--- src/rtl/spm_pkg.sv ---
// spm_pkg: shared widths, state encoding and stream lag for the SPM product collector
package spm_pkg;
  localparam int PROD_W = 64;
  localparam int CNT_W = 7;
  localparam int CMP_LAG = 1;
  typedef enum logic [1:0] {
    IDLE = 2'd0,
    CAPTURE = 2'd1,
    HOLD = 2'd2
  } state_e;
endpackage

--- src/rtl/spm_product_collector_flipflop.sv ---
// FlipFlop: single-bit D flop with synchronous active-low clear
module FlipFlop (
  input  logic clk,
  input  logic rst,
  input  logic d,
  output logic q
);
  always_ff @(posedge clk)
    if (!rst) q <= 1'b0;
    else q <= d;
endmodule

--- src/rtl/spm_product_collector.sv ---
// spm_product_collector: aligns raw/complemented serial product streams and assembles a parallel product
module spm_product_collector #(
  parameter int PROD_W = spm_pkg::PROD_W,
  parameter int CNT_W = spm_pkg::CNT_W
) (
  input  logic              clk,
  input  logic              rst,
  input  logic              start,
  input  logic              neg,
  input  logic              raw_bit,
  input  logic              cmp_bit,
  output logic              busy,
  output logic              out_valid,
  input  logic              out_ready,
  output logic [PROD_W-1:0] product
);
  import spm_pkg::*;
  localparam logic [CNT_W-1:0] LAST = CNT_W'(PROD_W - 1);
  state_e state_q, state_d;
  logic [CNT_W-1:0] cnt_q, cnt_d;
  logic [PROD_W-1:0] sreg_q, sreg_d, prod_q, prod_d;
  logic neg_q, neg_d, raw_d, sel_bit;
  // raw stream delayed by one cycle to line up with the complementor output
  FlipFlop u_dly (.clk(clk), .rst(rst), .d(raw_bit), .q(raw_d));
  assign sel_bit = neg_q ? cmp_bit : raw_d;
  always_comb begin
    state_d = state_q;
    cnt_d = cnt_q;
    sreg_d = sreg_q;
    prod_d = prod_q;
    neg_d = neg_q;
    case (state_q)
      IDLE: if (start) begin
        state_d = CAPTURE;
        neg_d = neg;
        cnt_d = '0;
      end
      CAPTURE: begin
        sreg_d = {sel_bit, sreg_q[PROD_W-1:1]};
        cnt_d = cnt_q + 1'b1;
        if (cnt_q == LAST) begin
          prod_d = sreg_d;
          state_d = HOLD;
        end
      end
      HOLD: if (out_ready) state_d = IDLE;
      default: state_d = IDLE;
    endcase
  end
  always_ff @(posedge clk)
    if (!rst) begin
      state_q <= IDLE;
      cnt_q <= '0;
      sreg_q <= '0;
      prod_q <= '0;
      neg_q <= 1'b0;
    end else begin
      state_q <= state_d;
      cnt_q <= cnt_d;
      sreg_q <= sreg_d;
      prod_q <= prod_d;
      neg_q <= neg_d;
    end
  assign busy = (state_q == CAPTURE) || (state_q == HOLD);
  assign out_valid = state_q == HOLD;
  assign product = prod_q;
endmodule

--- config.mk ---
export PLATFORM = asap7
export DESIGN_NAME = spm_product_collector
export DESIGN_NICKNAME = d
export VERILOG_FILES = /design/src/rtl/spm_pkg.sv /design/src/rtl/spm_product_collector_flipflop.sv /design/src/rtl/spm_product_collector.sv
export SDC_FILE = /design/constraint.sdc
export NUM_CORES = 1
export LEC_CHECK = 0
export BUFFER_PORTS_ARGS = -buffer_cell BUFx2_ASAP7_75t_R
export CORE_ASPECT_RATIO = 1.4
export CORE_MARGIN = 1.2
export CORE_UTILIZATION = 60
export CORNER = TC
export CTS_BUF_LIST = BUFx2_ASAP7_75t_R BUFx4_ASAP7_75t_R BUFx8_ASAP7_75t_R
export DETAILED_ROUTE_END_ITERATION = 8
export PLACE_DENSITY = 0.89
export SYNTH_ARGS = -nofsm -noshare
export SYNTH_HDL_FRONTEND = slang
export SYNTH_SLANG_ARGS = --single-unit
--- constraint.sdc ---
# times in ps, capacitances in fF
create_clock -name clk -period 340 [get_ports clk]
set_clock_uncertainty 10 [all_clocks]
set_input_delay 68 -clock clk [delete_from_list [all_inputs] [get_ports clk]]
set_output_delay 68 -clock clk [all_outputs]
set_load 0.5 [all_outputs]
==> results of run 1 <==
routing by layer:
metal | part of all wire [%] | GRT usage [%] | up-vias
M1 | - | - | 2159
M2 | 38 | 17.9 | 2716
M3 | 51 | 16.9 | 246
M4 | 8.0 | 2.76 | 50
M5 | 2.4 | 2.38 | 0
M6 | 0 | 0 | 0
M7 | 0 | 0 | -
state kept, by name, summed over array words and instances, names as in the netlist:
name / cells
product: 64
state_q: 2
cnt_q: 7
sreg_q: 63
u_dly.q: 1
neg_q: 1
worst max-delay path: cells and delay by family (launching register included):
| kind | cells | cell delay (ps) |
|---|---|---|
| simple gates | 3 | 131 |
| compound gates | 1 | 30 |
| buf+inv | 1 | 46 |
| flops | 1 | 63 |
cell usage in the layout (no fill, tap or decap), types with 2 or more instances in the layout:
cell type  synthesis  final
AND3x1             3      3
BUFx2             37     75
INVx1            140    139
BUFx6f             1      2
BUFx8              0     18
NAND2x1           69     69
NOR2x1             5      5
OR3x1              5      5
BUFx3             11     10
AND4x1             2      2
OR2x2              3      3
INVx2              0      3
OA211x2          118    118
INVx3              0      5
OA21x2            36     36
INVx5              0      2
DFFHQNx1         138    137
AND2x2             3      3
INVx4              0      2
AO21x1            49     49
through the flow:
step | cells | util [%] | cell area, um^2 | total power [uW]
3_3_place_gp | 763 | 65.5 | 86.4 | 619
5_1_grt | 796 | 68.8 | 90.8 | 1010
4_1_cts | 796 | 68.8 | 90.7 | 993
3_5_place_dp | 763 | 65.5 | 86.4 | 622
6_report | 796 | 68.8 | 90.8 | 990
2_1_floorplan | 628 | - | 80.9 | 614
power by group through the flow:
stage               logic (uW)  clock network, uW  registers, uW
floorplan                 83.0                  0            531
global placement          87.6                  0            532
detailed placement        89.7                  0            532
CTS                       90.4                386            516
global route              95.4                400            516
finish                    90.5                384            516
logic make-up (layout without fill, tap and decap cells):
group	count (synthesis)	after routing	share of synthesized area (%)
AOI/OAI and AO/OA	205	205	27.1
xor gates and xnor gates	1	1	0.198
buffers and inverters	190	258	12.6
DFF	138	138	49.7
and+or+nand+nor	94	94	10.4
final cells by class:
| cell class | count | area share (%) |
|---|---|---|
| clock buffers | 21 | 3.74 |
| clock inverters | 11 | 0.948 |
| inverters | 140 | 6.76 |
| multi-input cells | 300 | 33.6 |
| flip-flops and latches | 138 | 44.3 |
| well taps | 100 | 3.21 |
| repair buffers | 86 | 7.37 |
how the worst min path moves through the flow:
stage	from	to	slack [ps]	depth (start not counted)
2_1_floorplan	sreg_q[46]$_SDFFE_PN0P_	sreg_q[46]$_SDFFE_PN0P_	58	2
3_5_place_dp	sreg_q[51]$_SDFFE_PN0P_	sreg_q[51]$_SDFFE_PN0P_	60	2
6_report	out_ready	state_q[1]$_SDFFE_PN0P_	6	3
4_1_cts	out_ready	state_q[1]$_SDFFE_PN0P_	4	3
5_1_grt	out_ready	state_q[1]$_SDFFE_PN0P_	2	3
3_3_place_gp	sreg_q[46]$_SDFFE_PN0P_	sreg_q[46]$_SDFFE_PN0P_	60	2
repair_timing:
| item | CTS | global route |
|---|---|---|
| gates resized for setup | 0 | 2 |
| hold buffers | 1 | 0 |
| setup endpoints to repair | 0 | 11 |
| endpoints found under the hold margin | 1 | 0 |
| setup buffers | 0 | 0 |
==> summary.txt, run 1 <==
First-pass GRT wire length - 2.19 mm
Root Driver - BUFx4
Multi-input logic area - 30.5 um^2
IO Port Bufs - 72
Total Neg Setup Slack - 0 ps
Fin Hold WS - 5.95 ps
Most frequent cell after synthesis - INVx1
Post-synth ARST share - 0%
Insertion delay to the later sink of the worst-skew pair - 77 ps
Synthesized flop and latch total - 138
Num CTS Buffers - 17
Vias - 5171
M2 Routed Length - 493 um
Vias/cell - 6.50
FF+latch area - 40.3 um^2
Setup crit end kind - register
WL final - 1.29 mm
Origin of the critical flop-to-flop path - cnt_q[0]$_SDFFE_PN0P_
Final Hold Violating Endpoints - 0
Final min period - 318 ps
Crit-path cells - OR4x1 > OR5x1 > BUFx10 > NAND2x1 > OA211x2
WL/cell - 1.63 um
Worst r2r path cells - 5
Antenna Nets Post-Route - 0
# IOs - 73
Final worst path period share - 93.4%
H-tree levels - 4
Nets@finish - 690
Main synth FF type - DFFHQNx1
Starting Density - 61.3%
Die area - 197 um^2
Register area share after synthesis - 49.7%
Crit-path slowest cell - DFFHQNx1
Fillers - 663
Sw frac - 23.7%
Die Span X - 12.2 um
Arrival time worst endpoint - 370 ps
Average cell area after synthesis - 0.129 um^2
Final worst slack - 22.4 ps
PwrDens - 10900 nW/um^2
Static Leak - 0.0883 uW
Post-synth net total - 635
Vias in the first global route - 4978
Cell-internal power - 756 uW
Initial DRC Count - 152
Sw Pwr - 234 uW
Final Slew Violations - 0
N_diodes - 0
RR Endpoint - product[24]$_SDFFE_PN0P_
Critical path peak fanout - 83
Routed wl M3 - 666 um
M4 wirelength from detailed routing - 103 um
DR DRC count - 0
Hpwl dp - 864 um
Proportion of layout cells with a drive suffix above 1 - 40.4%
Crit path to - product[24]$_SDFFE_PN0P_
Post-Syn Area - 80.9 um^2
Largest net degree at the start of global routing - 84
Grt ovf - 0
Core Box Area - 132 um^2
Slew HR - 67.3%
Worst Max-Slew Pin Slew - 105 ps
Part of the power in the clock network - 38.8%
Clock Tree Buf Depth - 2
Library cells used by synthesis - 23
CTS tree - done
Synth Warn # - 1
Synth cell count leaders - INVx1, DFFHQNx1, OA211x2
Max-Cap Viols - 0
Synth top area cells - DFFHQNx1, OA211x2, INVx1
Maximum VDD drop - 3.94 mV
Area grow syn2layout - 12.1%
WP data required - 392 ps
Status - complete, no violations
RSZ-0062 raised after global routing - false
CP Launch Type - register
CTS clk-pin slew, worst paths - 17 ps
Post-synth top area cell - DFFHQNx1
Cell Rows - 50
Reg-to-reg slack, setup - 22 ps
DP Worst Slack - 20.2 ps
Comb pwr share - 9.1%
Pre-antenna DRT Iters - 4
Slowest stage delay, CP - 63 ps
Crit path launch - cnt_q[0]$_SDFFE_PN0P_
Mapped Cells - 628
TritonCTS Sinks - 138
Setup violations, final - 0
Fmax - 3150 MHz
Die Y-Extent - 16.1 um
GRT Total Usage - 8.21%
Sequential fraction of design power - 52.1%
Yosys top cell area share - 49.7%
Worst min path class - input port to register
Routability cong. - 0.535
Crit path kind - register to register
(Power assumes the default switching activity.)
==> run 2: changes to the inputs <==
--- a/config.mk
+++ b/config.mk
@@ -6,13 +6,16 @@
 export NUM_CORES = 1
 export LEC_CHECK = 0
 export BUFFER_PORTS_ARGS = -buffer_cell BUFx2_ASAP7_75t_R
+export CELL_PAD_IN_SITES_DETAIL_PLACEMENT = 1
+export CELL_PAD_IN_SITES_GLOBAL_PLACEMENT = 1
 export CORE_ASPECT_RATIO = 1.4
 export CORE_MARGIN = 1.2
-export CORE_UTILIZATION = 60
+export CORE_UTILIZATION = 48
 export CORNER = TC
 export CTS_BUF_LIST = BUFx2_ASAP7_75t_R BUFx4_ASAP7_75t_R BUFx8_ASAP7_75t_R
 export DETAILED_ROUTE_END_ITERATION = 8
-export PLACE_DENSITY = 0.89
+export PLACE_DENSITY = 0.92
+export SLEW_MARGIN = 20
 export SYNTH_ARGS = -nofsm -noshare
 export SYNTH_HDL_FRONTEND = slang
 export SYNTH_SLANG_ARGS = --single-unit
==> summary.txt, run 2 (synthesis results as in run 1) <==
Status - finished with violations
Failing checks - negative setup slack
Max-Cap Viols - 0 (unchanged)
Num CTS Buffers - 17 (unchanged)
Clock Tree Buf Depth - 2 (unchanged)
Vias - 5328 (+3.0%)
Total Neg Setup Slack - -305 ps (-305 ps)
Die area - 238 um^2 (+20%)
Worst Max-Slew Pin Slew - 171 ps (+66.5 ps)
Routability cong. - 0.523 (-2.2%)
WP data required - 394 ps (+2 ps)
Part of the power in the clock network - 39.0% (+0.2 points)
First-pass GRT wire length - 2.47 mm (+13%)
N_diodes - 0 (unchanged)
CTS tree - done
Hold Path Depth - 3 (unchanged)
Pre-antenna DRT Iters - 4 (unchanged)
RR Endpoint - product[59]$_SDFFE_PN0P_
M2 Routed Length - 557 um (+13%)
Maximum VDD drop - 4.23 mV (+7.4%)
Worst min path class - input port to register
Fmax - 2780 MHz (-12%)
Sw frac - 25.0% (+1.4 points)
Hold path endpoint - state_q[1]$_SDFFE_PN0P_
Root Driver - BUFx4
Vias in the first global route - 5412 (+8.7%)
Core Box Area - 165 um^2 (+25%)
Die Y-Extent - 17.8 um (+10%)
Crit path kind - register to register
Final min period - 359 ps (+41.7 ps)
Starting Density - 49.1% (-12 points)
Final worst slack - -19.2 ps (-41.7 ps)
Nets@finish - 687 (-0.43%)
Origin of the critical flop-to-flop path - cnt_q[0]$_SDFFE_PN0P_
Slew HR - 46.5% (-21 points)
Antenna Nets Post-Route - 0 (unchanged)
DR DRC count - 0 (unchanged)
CTS clk-pin slew, worst paths - 17 ps (about the same)
Die Span X - 13.4 um (+9.5%)
Static Leak - 0.0888 uW (+0.53%)
Final Slew Violations - 0 (unchanged)
Area grow syn2layout - 12.8%
Routed wl M3 - 804 um (+21%)
Final Hold Violating Endpoints - 0 (unchanged)
H-tree levels - 4 (unchanged)
Most frequent cells in the layout - INVx1, DFFHQNx1, OA211x2, BUFx2, NAND2x1
Final worst path period share - 106% (+12 points)
Vias/cell - 6.63 (+2.0%)
# IOs - 73 (unchanged)
IO Port Bufs - 72 (unchanged)
Sequential fraction of design power - 51.8% (-0.3 points)
Cell-internal power - 746 uW (-1.4%)
Setup crit end kind - register
Proportion of layout cells with a drive suffix above 1 - 40.0% (-0.34 points)
Initial DRC Count - 168 (+11%)
HP Start - out_ready
Commonest non-fill, non-tap cell in the layout - INVx1
Insertion delay to the later sink of the worst-skew pair - 78 ps (about the same)
Largest register FFs - 64 (unchanged)
TritonCTS Sinks - 138 (unchanged)
Max layer used - M5
GRT Total Usage - 7.73% (-0.48 points)
PwrDens - 10900 nW/um^2 (-0.11%)
Reg-to-reg slack, setup - -19 ps (-42 ps)
RSZ-0062 raised after global routing - false
Tot Pwr - 995 uW (+0.47%)
Cell Rows - 56 (+12%)
Sw Pwr - 249 uW (+6.4%)
Critical path peak fanout - 104 (+25%)
WL/cell - 1.85 um (+14%)
Comb pwr share - 9.2% (about the same)
CP Launch Type - register
Post-CTS Setup Inserts - 0 (unchanged)
WL final - 1.49 mm (+15%)
Hpwl dp - 971 um (+12%)
Grt ovf - 0 (unchanged)
M4 wirelength from detailed routing - 85 um (-17%)
Worst r2r path cells - 5 (unchanged)
Arrival time worst endpoint - 413 ps (+43 ps)
Setup violations, final - 25 (+25)
Largest net degree at the start of global routing - 105 (+25%)
==> run 2: cell count changes in the layout (fill, tap and decap cells not counted), sizes merged <==
cell     previous run  this run
BUF               107       101
CKINVDC             0         1
INV               151       152
==> run 2: routing by layer <==
layer | GRT usage, % | vias up
M1 | - | 2152
M2 | 15.7 | 2910
M3 | 16.8 | 208
M4 | 2.45 | 58
M5 | 2.45 | 0
M6 | 0 | 0
M7 | 0 | -
==> run 2: power by group through the flow <==
stage | Combinational, uW | Clock (uW) | Sequential (uW)
4_1_cts | 91.8 | 391 | 516
2_1_floorplan | 83.0 | 0 | 531
3_5_place_dp | 90.4 | 0 | 532
6_report | 91.5 | 388 | 516
5_1_grt | 96.4 | 407 | 516
3_3_place_gp | 87.6 | 0 | 532
==> run 2: final cells by class <==
cell class	count	area, um^2
fillers	1175	73.6
flip-flops and latches	138	40.3
multi-input cells	300	30.5
repair buffers	83	6.68
inverters	140	6.14
well taps	112	3.27
clock buffers	18	3.08
clock inverters	13	1.37
==> run 2: through the flow <==
stage,setup slack (ps),hold slack [ps],cell area [um^2],cells,util (%)
after floorplan,39.9,58.0,80.9,628,-
after global placement,35.4,60.0,86.8,772,52.6
after detailed placement,28.9,61.2,86.8,772,52.6
after CTS,26.4,3.18,91.3,804,55.4
after global routing,0.902,0.647,91.3,804,55.4
final,-19.2,4.66,91.3,804,55.4
==> run 2: worst max-delay path by stage <==
stage	startpoint	to	slack (ps)	cells after the start
global placement	cnt_q[0]$_SDFFE_PN0P_	product[12]$_SDFFE_PN0P_	35	5
finish	cnt_q[0]$_SDFFE_PN0P_	product[59]$_SDFFE_PN0P_	-19	5
floorplan	cnt_q[1]$_SDFFE_PN0P_	product[53]$_SDFFE_PN0P_	40	7
detailed placement	cnt_q[0]$_SDFFE_PN0P_	product[2]$_SDFFE_PN0P_	29	5
CTS	state_q[0]$_SDFFE_PN0P_	busy	26	4
global route	cnt_q[0]$_SDFFE_PN0P_	product[59]$_SDFFE_PN0P_	0.9	5
==> run 2: worst max-delay path: stages (launching register included) <==
cell	delay (ps)
DFFHQNx1	64
OR4x1	49
OR5x1	63
BUFx24	40
NAND2x1	34
OA211x2	32
==> run 2: timing repair <==
action	4_1_cts	5_1_grt
hold buffers	1	0
hold endpoints to repair	1	0
resized for setup	0	0
==> run 3: changes to the inputs <==
--- a/config.mk
+++ b/config.mk
@@ -5,7 +5,8 @@
 export SDC_FILE = /design/constraint.sdc
 export NUM_CORES = 1
 export LEC_CHECK = 0
-export BUFFER_PORTS_ARGS = -buffer_cell BUFx2_ASAP7_75t_R
+export ABC_AREA = 0
+export BUFFER_PORTS_ARGS = -buffer_cell BUFx4_ASAP7_75t_R
 export CELL_PAD_IN_SITES_DETAIL_PLACEMENT = 1
 export CELL_PAD_IN_SITES_GLOBAL_PLACEMENT = 1
 export CORE_ASPECT_RATIO = 1.4
==> summary.txt, run 3 (synthesis results as in run 1) <==
Status - finished with violations
Failing checks - negative setup slack
Routed wl M3 - 800 um (-0.50%)
Root Driver - BUFx4
Area grow syn2layout - 15.3%
First-pass GRT wire length - 2.46 mm (-0.20%)
Routability cong. - 0.528 (+0.92%)
N_diodes - 0 (unchanged)
M4 wirelength from detailed routing - 90 um (+5.9%)
Worst path top cell family by delay - simple AND/OR/NAND/NOR gates
Vias - 5312 (-0.30%)
Static Leak - 0.0957 uW (+7.9%)
PwrDens - 10700 nW/um^2 (-1.5%)
Antenna Nets Post-Route - 0 (unchanged)
Initial DRC Count - 200 (+19%)
Critical path peak fanout - 81 (-22%)
Setup crit end kind - register
H-tree levels - 4 (unchanged)
Maximum VDD drop - 5.23 mV (+24%)
Core Box Area - 165 um^2 (unchanged)
Post-route cell area - 93.3 um^2 (+2.2%)
Setup violations, final - 25 (unchanged)
Worst min path class - input port to register
Proportion of layout cells with a drive suffix above 1 - 40.3% (+0.32 points)
# IOs - 73 (unchanged)
DR DRC count - 0 (unchanged)
Final worst slack - -21.7 ps (-2.52 ps)
Nets@finish - 688 (+0.15%)
TritonCTS Sinks - 138 (unchanged)
Fillers - 1120 (-4.7%)
Slew HR - 30.4% (-16 points)
Worst r2r path cells - 5 (unchanged)
Insertion delay to the later sink of the worst-skew pair - 80 ps (+2 ps)
Max layer used - M5
Arrival time worst endpoint - 414 ps (about the same)
Max-Cap Viols - 0 (unchanged)
Final Slew Violations - 0 (unchanged)
Final worst path period share - 106% (+0.74 points)
Worst Max-Slew Pin Slew - 223 ps (+51.3 ps)
WP data required - 392 ps (-2 ps)
Cell Rows - 56 (unchanged)
Die Span X - 13.4 um (unchanged)
Crit-path slowest cell - OR5x1
Final min period - 362 ps (+2.52 ps)
CP Depth - 5 (unchanged)
CTS tree - done
CP Launch Type - register
Hold Path Depth - 2 (-1)
Total Neg Setup Slack - -363 ps (-58.1 ps)
CTS clk-pin slew, worst paths - 17 ps (about the same)
WL/cell - 1.83 um (-1.1%)
Clock Tree Buf Depth - 2 (unchanged)
Largest register FFs - 64 (unchanged)
M2 Routed Length - 554 um (-0.54%)
Pre-antenna DRT Iters - 4 (unchanged)
IO Port Bufs - 72 (unchanged)
Final Hold Violating Endpoints - 0 (unchanged)
Vias in the first global route - 5241 (-3.2%)
Largest net degree at the start of global routing - 137 (+30%)
GRT Total Usage - 7.72% (-0.010 points)
Die Y-Extent - 17.8 um (unchanged)
Commonest non-fill, non-tap cell in the layout - INVx1
Die area - 238 um^2 (unchanged)
Slowest stage delay, CP - 62 ps (-2 ps)
Fmax - 2760 MHz (-0.70%)
Hpwl dp - 966 um (-0.53%)
Crit-path cells - OR4x1 > OR5x1 > BUFx24 > NAND2x1 > OA211x2
Most frequent cells in the layout - INVx1, DFFHQNx1, OA211x2, BUFx4, NAND2x1
Placed instance area - 88.8 um^2 (+2.4%)
Grt ovf - 0 (unchanged)
RSZ-0062 raised after global routing - false
Num CTS Buffers - 17 (unchanged)
DP Worst Slack - 23.1 ps (-5.79 ps)
Vias/cell - 6.59 (-0.55%)
Starting Density - 49.1% (unchanged)
WL final - 1.48 mm (-0.87%)
Crit path buffers/inverters - 1 (unchanged)
Crit path kind - register to register
run 3: per-stage QoR:
| stage | instances | power [uW] | hold slack (ps) | util, % |
|---|---|---|---|---|
| after floorplan | 628 | 614 | 58.0 | - |
| after global placement | 773 | 620 | 60.3 | 53.9 |
| after detailed placement | 773 | 623 | 60.7 | 53.9 |
| after CTS | 805 | 1010 | 3.98 | 56.5 |
| after global routing | 806 | 1020 | 1.45 | 56.6 |
| final | 806 | 1000 | 6.43 | 56.6 |
run 3: final timing paths:
| kind | startpoint | endpoint | slack, ps |
|---|---|---|---|
| max | cnt_q[3]$_SDFFE_PN0P_ | product[44]$_SDFFE_PN0P_ | -22 |
| min | raw_bit | u_dly.q$_SDFF_PN0_ | 6 |
| max reg2reg | cnt_q[3]$_SDFFE_PN0P_ | product[44]$_SDFFE_PN0P_ | -22 |
| min reg2reg | sreg_q[46]$_SDFFE_PN0P_ | sreg_q[46]$_SDFFE_PN0P_ | 61 |
run 3: worst reg2reg max path, stage by stage, from the launching register on:
cell	delay, ps
DFFHQNx1	59
OR4x1	51
OR5x1	62
BUFx24	38
NAND2x1	92
OA211x2	33
run 3: what timing repair did:
| action | in CTS | in global routing |
|---|---|---|
| setup buffers | 0 | 1 |
| gates resized for setup | 1 | 0 |
| endpoints found under the setup margin | 1 | 1 |
| hold buffers | 0 | 0 |
| cloned | 0 | 0 |
run 3: layer usage:
layer  GRT usage, %  vias to the layer above
M7                0                        -
M6                0                        0
M5             2.00                        0
M4             2.43                       45
M3             16.5                      216
M2             16.4                     2896
M1                -                     2155
run 3: area by class of cell:
type | instances | area [um^2] | area share, %
multi-input combinational | 300 | 30.6 | 32.8
clock inverter | 11 | 0.846 | 0.906
sequential | 138 | 40.3 | 43.1
tap | 112 | 3.27 | 3.50
inverter | 140 | 6.14 | 6.58
clock buffer | 21 | 3.50 | 3.75
timing repair buffer | 84 | 8.75 | 9.37
run 3: power by group:
group | switching (uW) | internal, uW | total (uW) | leakage (uW)
Combinational | 47.0 | 45.4 | 92.5 | 0.0594
Sequential | 6.41 | 509 | 516 | 0.0306
Clock | 185 | 208 | 393 | 0.00564
